--- config.mk ---
export PLATFORM = ihp-sg13g2
export DESIGN_NAME = uart_rx_fifo
export DESIGN_NICKNAME = d
export VERILOG_FILES = /design/src/rtl/uart_rx_fifo.sv
export SDC_FILE = /design/constraint.sdc
export NUM_CORES = 1
export LEC_CHECK = 0
export BUFFER_PORTS_ARGS = -buffer_cell sg13g2_buf_2
export CAP_MARGIN = 20
export CORE_ASPECT_RATIO = 2
export CORE_UTILIZATION = 50
export DETAILED_ROUTE_END_ITERATION = 10
export GPL_TIMING_DRIVEN = 0
export PLACE_DENSITY_LB_ADDON = 0.3
export SYNTH_ARGS = -nofsm -noshare
export SYNTH_HDL_FRONTEND = slang
export SYNTH_SLANG_ARGS = --single-unit
--- constraint.sdc ---
create_clock -name clk -period 1.55 [get_ports clk]
set_input_delay 0.2325 -clock clk [delete_from_list [all_inputs] [get_ports clk]]
set_output_delay 0.2325 -clock clk [all_outputs]
set_load 0.05 [all_outputs]
--- src/rtl/uart_rx_fifo.sv ---
// Show-ahead receive FIFO behind the UART receiver, with a sticky overflow flag.
// Optional almost_full output is enabled by defining RX_FIFO_ALMOST_FULL_EN.
module uart_rx_fifo #(
  parameter int DBIT   = 8,
`ifdef RX_FIFO_ALMOST_FULL_EN
  parameter int AF_LVL = 12,
`endif
  parameter int ADDR_W = 4
) (
  input  logic              clk,
  input  logic              reset,
  input  logic              rx_done_tick,
  input  logic [DBIT-1:0]   din,
  input  logic              rd,
  input  logic              clr_ovf,
  output logic [DBIT-1:0]   dout,
  output logic              empty,
  output logic              full,
  output logic [ADDR_W:0]   count,
  output logic              overflow
`ifdef RX_FIFO_ALMOST_FULL_EN
  ,
  output logic              almost_full
`endif
);

  localparam logic [ADDR_W:0] FULL_CNT = {1'b1, {ADDR_W{1'b0}}};

  logic [DBIT-1:0]   mem [2**ADDR_W];
  logic [ADDR_W-1:0] wrPtr_q, wrPtr_d;
  logic [ADDR_W-1:0] rdPtr_q, rdPtr_d;
  logic [ADDR_W:0]   count_q, count_d;
  logic              overflow_q, overflow_d;
  logic              rdEn, wrEn;

  assign empty    = (count_q == '0);
  assign full     = (count_q == FULL_CNT);
  assign count    = count_q;
  assign overflow = overflow_q;
  assign dout     = empty ? '0 : mem[rdPtr_q];

  // A pop frees a slot in the same cycle, so a full FIFO still takes a write when popped.
  always_comb begin
    rdEn       = rd && !empty;
    wrEn       = rx_done_tick && (!full || rdEn);
    wrPtr_d    = wrPtr_q;
    rdPtr_d    = rdPtr_q;
    count_d    = count_q;
    overflow_d = overflow_q;
    if (wrEn) wrPtr_d = wrPtr_q + ADDR_W'(1);
    if (rdEn) rdPtr_d = rdPtr_q + ADDR_W'(1);
    if (wrEn && !rdEn) count_d = count_q + (ADDR_W+1)'(1);
    else if (rdEn && !wrEn) count_d = count_q - (ADDR_W+1)'(1);
    if (rx_done_tick && full && !rd) overflow_d = 1'b1;
    else if (clr_ovf) overflow_d = 1'b0;
  end

  always_ff @(posedge clk or negedge reset) begin
    if (!reset) begin
      wrPtr_q    <= '0;
      rdPtr_q    <= '0;
      count_q    <= '0;
      overflow_q <= 1'b0;
    end else begin
      wrPtr_q    <= wrPtr_d;
      rdPtr_q    <= rdPtr_d;
      count_q    <= count_d;
      overflow_q <= overflow_d;
    end
  end

  // Storage is deliberately left uncleared by reset.
  always_ff @(posedge clk) begin
    if (wrEn) mem[wrPtr_q] <= din;
  end

`ifdef RX_FIFO_ALMOST_FULL_EN
  localparam logic [ADDR_W:0] AF_CNT = AF_LVL[ADDR_W:0];
  logic almostFull_q;

  always_ff @(posedge clk or negedge reset) begin
    if (!reset) almostFull_q <= 1'b0;
    else        almostFull_q <= (count_d >= AF_CNT);
  end

  assign almost_full = almostFull_q;
`endif

endmodule

[Yosys cells after proc, flatten, opt, wreduce, memory -nomap -nowiden]
Memory sizes are Yosys's and may differ from the RTL's.
Index checks and enable logic that the tools add are counted.
Storage, ports and cells
  flip-flop bits (word level): 14
  memory bits (writable): 128
  output and inout bits: 16
  word-level logic and storage cells: 32
  memories kept: 1
Operators by class
  add/sub/neg operators: 4
  equal/unequal tests: 1
  multiplexer cells: 7
  reductions and logical operators: 15
Memory list
  mem: words 16, width 8, read ports 1, clocked after Yosys merged registers in 0, write ports 1, line 29  | logic [DBIT-1:0] mem [2**ADDR_W];
Operators by type and width (number)
  $mux W5: 2
  $add A4 B1 Y4 const B: 2
  $mux W8: 1
  $logic_and A1 B1 Y1: 6
  $add A5 B1 Y5 const B: 1
  $eq A5 B5 Y1 const B: 1
  $logic_not A1 Y1: 5
  $logic_not A5 Y1: 1
  $sub A5 B1 Y5 const B: 1
  $mux W1: 4
  $reduce_bool A2 Y1: 2
  $logic_or A1 B1 Y1: 1

[Depth between registers and ports, before layout]
Gate-level depths: netlist of run 1.
  depth in word-level cells: 9
  gate-level depth with buffers: 7

[Least setup slack after synthesis of run 1]
OpenSTA, ideal clock, no wires.
  kind: register to output
  from: reg rdPtr_q[0]
  to: out dout[2]
  arrival time: 1277 ps
  setup slack: 41 ps
  cell stages (with the launch flop): 7
  cells stage by stage: dfrbpq_1 -> buf_4 -> buf_4 -> buf_2 -> mux4_1 -> o21ai_1 -> a21oi_1
Between the ends
  word-level cells in the longest chain between the ends: 2
Ends and longest elaborated chain
  from (decl): line 31  | logic [ADDR_W-1:0] rdPtr_q, rdPtr_d;
  from (signal assigned): line 66  | rdPtr_q <= rdPtr_d;
  $mem_v2 Z16 W8
  $mux W8: line 40  | assign dout = empty ? '0 : mem[rdPtr_q];
  to (decl): line 16  | output logic [DBIT-1:0] dout,
No other way between the ends.

[Final worst setup path of run 1]
  from: reg rdPtr_q[0]
  to: out dout[1]
The elaborated chain is that of the path after synthesis.

==> results of run 1 <==
==> logic make-up (layout without fill, tap and decap cells) <==
| family | after synthesis | in the layout |
|---|---|---|
| buf+inv | 59 | 194 |
| simple gates | 60 | 60 |
| compound gates | 38 | 38 |
| other cells | 1 | 128 |
| mux | 173 | 173 |
| flops | 142 | 142 |
| xor+xnor | 10 | 10 |
==> metrics by stage <==
stage	instance area [um2]	std cells	util [%]	setup TNS [ns]
after floorplan	13400	610	-	0
after global placement	13500	628	55.6	-1.28
after detailed placement	13700	653	56.4	-6.57
after CTS	15900	726	65.4	-1.47
after global routing	16100	745	66.4	-2.17
final	16100	745	66.4	-1.19
==> layout make-up <==
class | instances | share of cell area, %
Buffer | 51 | 4.54
Clock buffer | 49 | 9.32
Clock inverter | 14 | 0.472
Inverter | 7 | 0.247
Multi-Input combinational cell | 281 | 30.3
Sequential cell | 142 | 43.1
Tie cell | 128 | 5.75
Timing Repair Buffer | 73 | 6.28
==> metal layers <==
metal   vias to the layer above  wire [um]
Metal4                        0       1500
Metal2                     2087      14100
Metal3                      118       8480
Metal5                        -          0
Metal1                     2282          -
==> registers in the layout, summed over array words and instances, names as in the netlist <==
register and count:
wrPtr_q 4, rdPtr_q 4, count 5, overflow 1, mem 128
==> worst reg2reg max path: cells and delay by family (launching register included) <==
| kind | cells | stage delay [ns] |
|---|---|---|
| xor+xnor | 1 | 0.09 |
| flops | 1 | 0.20 |
| buf+inv | 13 | 0.91 |
| simple gates | 3 | 0.28 |
==> power by group through the flow <==
stage	registers [mW]	logic (mW)	clock network, mW
2_1_floorplan	7.89	3.93	0
3_3_place_gp	7.95	4.93	0
6_report	8.04	6.35	4.42
5_1_grt	8.17	6.74	4.62
3_5_place_dp	8.04	5.17	0
4_1_cts	8.03	6.18	4.44
==> timing repair <==
action | CTS | global route
setup buffers | 11 | 29
resized for setup | 76 | 16
pin swaps | 12 | 9
setup endpoints to repair | 61 | 20
==> cell usage in the layout (no fill, tap or decap), types with 13 or more instances in the layout <==
cell type	instances
buf_16	24
dfrbpq_1	139
mux4_1	32
nand2b_1	13
inv_1	20
buf_8	55
o21ai_1	21
mux2_1	141
buf_1	53
buf_2	21
tiehi	128
buf_4	20
==> final timing paths <==
check / from / endpoint
max in group asynchronous: reset / count[3]
worst max-delay path: rdPtr_q[0] / dout[1]
worst min-delay path: rx_done_tick / overflow
worst max register to register: count[0] / rdPtr_q[2]
min in group asynchronous: reset / wrPtr_q[1]
worst min register to register: mem[14][5] / mem[14][5]
==> results.yml, run 1 <==
timing:
  worst_slew_margin_rel_pct: 88.2
  drv_fanout: 1
  max_freq_mhz: 587
  postLayoutSetupSlackWorst_ns: -0.155
  final_max_slew_viol_count: 0
  finClkSkew_ns: 0.00592
  hold_viol: 0
  worst_pin_slew_ns: 0.295
  grt_setup_unrepaired: "true"
  timing.hold.ws_ns: 0.0588
  post-route-period-util_pct: 110
  finalWorstPathRequiredPeriod_ns: 1.70
  setup-violations-final: 10
global_route:
  gr-usage-metal4_pct: 0.636
  top_usage_layer: "Metal2"
  grt.metal2_usage_pct: 26.0
  initial_antenna_violation_count: 0
  use_metal3_pct: 11.1
  grtUsageTotal_pct: 8.94
  grt_max_degree: 17
  grt_first_pass_wirelength_mm: 36.4
  vias_in_the_first_global_route: 4762
  grt-ovfl-total: 0
power:
  share_comb_of_total_power_pct: 33.8
  power_frac_seq_pct: 42.7
  share_clk_of_total_power_pct: 23.5
  power.total_mw: 18.8
  net_switching_power_of_the_design_mw: 4.63
  cellPowerDensity_mw_per_mm2: 1160
  internal_power_mw: 14.2
  peakVddDrop_mv: 14.8
  p_leak_nw: 656
  swShare_pct: 24.6
worst_setup_path:
  cp.depth: 9
  crit_type: "reg -> out"
  critical_path_buf_inv_count: 5
  slowest_stage: "mux4_1"
  crit_family: "buffers and inverters"
  setup_slack_on_the_worst_flop_to_flop_path_ns: -0.06
  worstSetupStartpointType: "flop"
  endpoint_kind: "output port"
  timing.critical_path.required_ns: 1.32
  critical_path_peak_fanout: 8
  rr_worst_depth: 17
  crit_path_dat_ns: 1.47
  timing.critical_path.slowest_cell_delay_ns: 0.21
  crit_path_cell_trace: "buf_8 -> buf_16 -> buf_16 -> buf_2 -> mux4_1 -> nand2b_1 -> o21ai_1 -> a21oi_2 -> buf_8"
clocking:
  clk_path_buf_depth: 3
  clk_pin_slew_ns: 0.03
  clock-sinks: 142
  worst_skew_pair.late_latency_ns: 0.37
  cts-buffers-inserted: 49
  clock_tree.htree_level_count: 5
  cts_root_buffer: "buf_8"
  cts.hold.buffers_added: 0
  tritoncts_clock_tree: "done"
placed_design:
  post-place-ws_ns: -0.861
  portBuffers: 18
  detailedPlacementHpwl_mm: 17.5
  gp_congestion: 0.455
floorplan:
  tap_cells: 0
  area_enclosed_by_the_die_boundary_mm2: 0.0378
  io-pin-count: 29
  placeable_core_region_mm2: 0.0243
  fp.dieH_um: 258
  initial_core_utilization_pct: 51.2
  die_span_in_x_um: 147
  core.rowCount: 58
detailed_routing:
  detail_route.iter0.violations: 247
  drc: 0
  ant_nets: 0
  wire_per_inst_um: 32.3
  vias: 4487
  post_drt_via_cell_ratio: 6.02
  drt_pre_antenna_iters: 4
  detailed_route_wl_mm: 24.1
synth:
  synth-warning-count: 1
  yosys-top-cells-area: "dfrbpq_1 56%, mux2_1 21%, mux4_1 9.8%, buf_4 1.8%, o21ai_1 1.5%"
  synth.area.mux_share_pct: 30.4
  post_synth_xor_area_fraction_pct: 1.17
  synth_area_mm2: 0.0124
  synthMostInstantiatedCell: "dfrbpq_1"
  postSynthRegisterBits: 142
  syn-mean-instance-area_um2: 25.8
  synth_sequential_area_ratio_pct: 55.9
  post-synth-top-area-fraction_pct: 55.9
  synth_compound_area_share_pct: 3.00
  synth_cell_types: 31
  syn_inst: 483
  synth_comb_area_leader: "multiplexers"
  yosys_most_used_dff: "dfrbpq_1"
  synthSimpleGateAreaFrac_pct: 4.43
  commonest_cells_in_the_netlist: "142 x dfrbpq_1, 141 x mux2_1, 32 x mux4_1, 24 x buf_1, 21 x o21ai_1"
  synth_top_cell_by_area: "dfrbpq_1"
layout:
  share_of_layout_cells_above_drive_strength_1_pct: 18.4
  multi_input_area_mm2: 0.00489
  nFillCells: 1062
  area_growth_pct: 29.8
  design.final.nets: 746
  diodes: 0
  seq_area_mm2: 0.00696
job:
  max_cap_violations: 0
run_status:
  violations: "max-fanout violations, negative setup slack"
  outcome: "finished, violations left"
hold_path:
  hold_depth: 3
  holdCritPathClass: "in -> reg"
Power figures use the tool's default switching activity.
==> run 2: changes to the inputs <==
PLACE_DENSITY_LB_ADDON = 0.2   (was 0.3)
clock period = 2 ns   (was 1.55 ns; I/O delays follow)
==> run 2 against run 1 <==
  * The run ends with max-fanout violations unresolved
  * Clock-buffer cell count stayed put
  * Cell count is 3.6% lower
  * Non-clock buffer count is 27 lower
  * Combinational power is 32% lower
  * Sequential share of layout area is 1.6 points higher
  * Setup slack better by 0.26 ns
  * Sequential cell count stayed put
  * Power is 26% lower
  * Wire length is 3.0% lower
  * Die area stayed put
  * Hold slack better by 0.066 ns
  * Highest routed layer unchanged
==> results.yml, run 2 (synthesis results as in run 1) <==
detailed_routing:
  ant_nets: 0
  detail_route.iter0.violations: 233
  wire_per_inst_um: 32.5
  wl_metal2_mm: 14.1
  metal4RoutedLength_um: 674
  detailed_route_wl_mm: 23.4
  post_drt_via_cell_ratio: 6.14
  vias: 4412
  drt_pre_antenna_iters: 4
  drc: 0
  metal3WireLength_mm: 8.63
worst_setup_path:
  timing.critical_path.required_ns: 1.70
  critical_path_peak_fanout: 8
  crit_type: "reg -> out"
  worstSetupStartpointType: "flop"
  endpoint_kind: "output port"
  crit_path_dat_ns: 1.60
layout:
  share_of_layout_cells_above_drive_strength_1_pct: 16.9
  final_cell_count_without_fillers: 718
  largest_register_ff_count: 128
  largest-register: "mem"
  most-common-layout-cells: "141 x mux2_1, 141 x dfrbpq_1, 128 x tiehi"
  design.final.nets: 719
  diodes: 0
  area_growth_pct: 25.1
  finalCoreUtilization_pct: 64.0
floorplan:
  tap_cells: 0
  initial_core_utilization_pct: 51.2
  placeable_core_region_mm2: 0.0243
  core.rowCount: 58
  io-pin-count: 29
  die_span_in_x_um: 147
  fp.dieH_um: 258
  area_enclosed_by_the_die_boundary_mm2: 0.0378
job:
  max_cap_violations: 0
timing:
  setup-violations-final: 0
  finalWorstPathRequiredPeriod_ns: 1.90
  max_freq_mhz: 527
  hold_viol: 0
  finClkSkew_ns: 0.00821
  final_max_slew_viol_count: 0
  worst_slew_margin_rel_pct: 88.1
  finalSetupTns_ns: 0
  post-route-period-util_pct: 94.8
  drv_fanout: 1
  worst_pin_slew_ns: 0.299
run_status:
  violations: "max-fanout violations"
  outcome: "finished, violations left"
power:
  power.total_mw: 13.9
  p_leak_nw: 673
  peakVddDrop_mv: 17.5
  cellPowerDensity_mw_per_mm2: 895
clocking:
  clock_tree.htree_level_count: 5
  tritoncts_clock_tree: "done"
  worst_skew_pair.late_latency_ns: 0.37
  cts-buffers-inserted: 49
  cts_root_buffer: "buf_8"
  clk_path_buf_depth: 3
  clock-sinks: 142
  cts.hold.buffers_added: 0
  clk_pin_slew_ns: 0.03
global_route:
  grt_first_pass_wirelength_mm: 35.4
  grt_max_degree: 17
  initial_antenna_violation_count: 0
  grt-ovfl-total: 0
  grtUsageTotal_pct: 8.66
  vias_in_the_first_global_route: 4756
hold_path:
  holdCritPathClass: "in -> reg"
placed_design:
  gp_congestion: 0.459
  detailedPlacementHpwl_mm: 17.3
  portBuffers: 18
  dp_cell_count: 653
[run 2: cell type report]
cell class	count	area [um2]
timing repair buffer	46	552
clock buffer	49	1500
inverter	7	38.1
sequential	142	6960
multi-input combinational	281	4860
fill	1124	8750
tie	128	929
clock inverter	14	76.2
buffer	51	646
[run 2: worst paths after layout]
| check | start | endpoint | slack (ns) | cells after the start |
|---|---|---|---|---|
| min in group asynchronous | reset | rdPtr_q[2] | 0.34 | 2 |
| max in group asynchronous | reset | count[2] | 1.56 | 2 |
| min | rx_done_tick | overflow | 0.13 | 3 |
| min reg2reg | mem[11][5] | mem[11][5] | 0.31 | 1 |
| max reg2reg | count[0] | mem[6][3] | 0.51 | 8 |
| max | rdPtr_q[0] | dout[4] | 0.10 | 8 |
[run 2: routing by layer]
layer | global-route usage (%) | share of wire (%) | up-vias
Metal1 | - | - | 2220
Metal2 | 24.2 | 60 | 2103
Metal3 | 11.4 | 37 | 89
Metal4 | 0.685 | 2.9 | 0
Metal5 | 0 | 0 | -
[run 2: worst max-delay path, stage by stage (launching register included)]
cell	delay, ns
dfrbpq_1	0.19
buf_8	0.09
buf_2	0.11
buf_4	0.19
mux4_1	0.26
nand2b_1	0.10
o21ai_1	0.05
a21oi_1	0.09
buf_2	0.16
[run 2: metrics by stage]
| stage | hold WS (ns) | cell area (um2) | worst slack, ns |
|---|---|---|---|
| finish | 0.125 | 15600 | 0.103 |
| global route | 0.0921 | 15600 | -0.00107 |
| detailed placement | 0.306 | 13700 | -0.448 |
| global placement | 0.303 | 13500 | 0.164 |
| CTS | 0.104 | 15400 | 0.00355 |
| floorplan | 0.284 | 13400 | 0.423 |
[run 2: where the power goes]
part,internal [mW],total [mW],switching (mW)
Sequential,5.70,6.21,0.504
Clock,2.39,3.43,1.04
Combinational,2.42,4.30,1.88
Total,10.5,13.9,3.42
[run 2: repair_timing]
item	CTS	global route
endpoints found under the setup margin	8	7
hold endpoints to repair	0	0
gates resized for setup	30	14
setup buffers	2	1
pin swaps	2	2
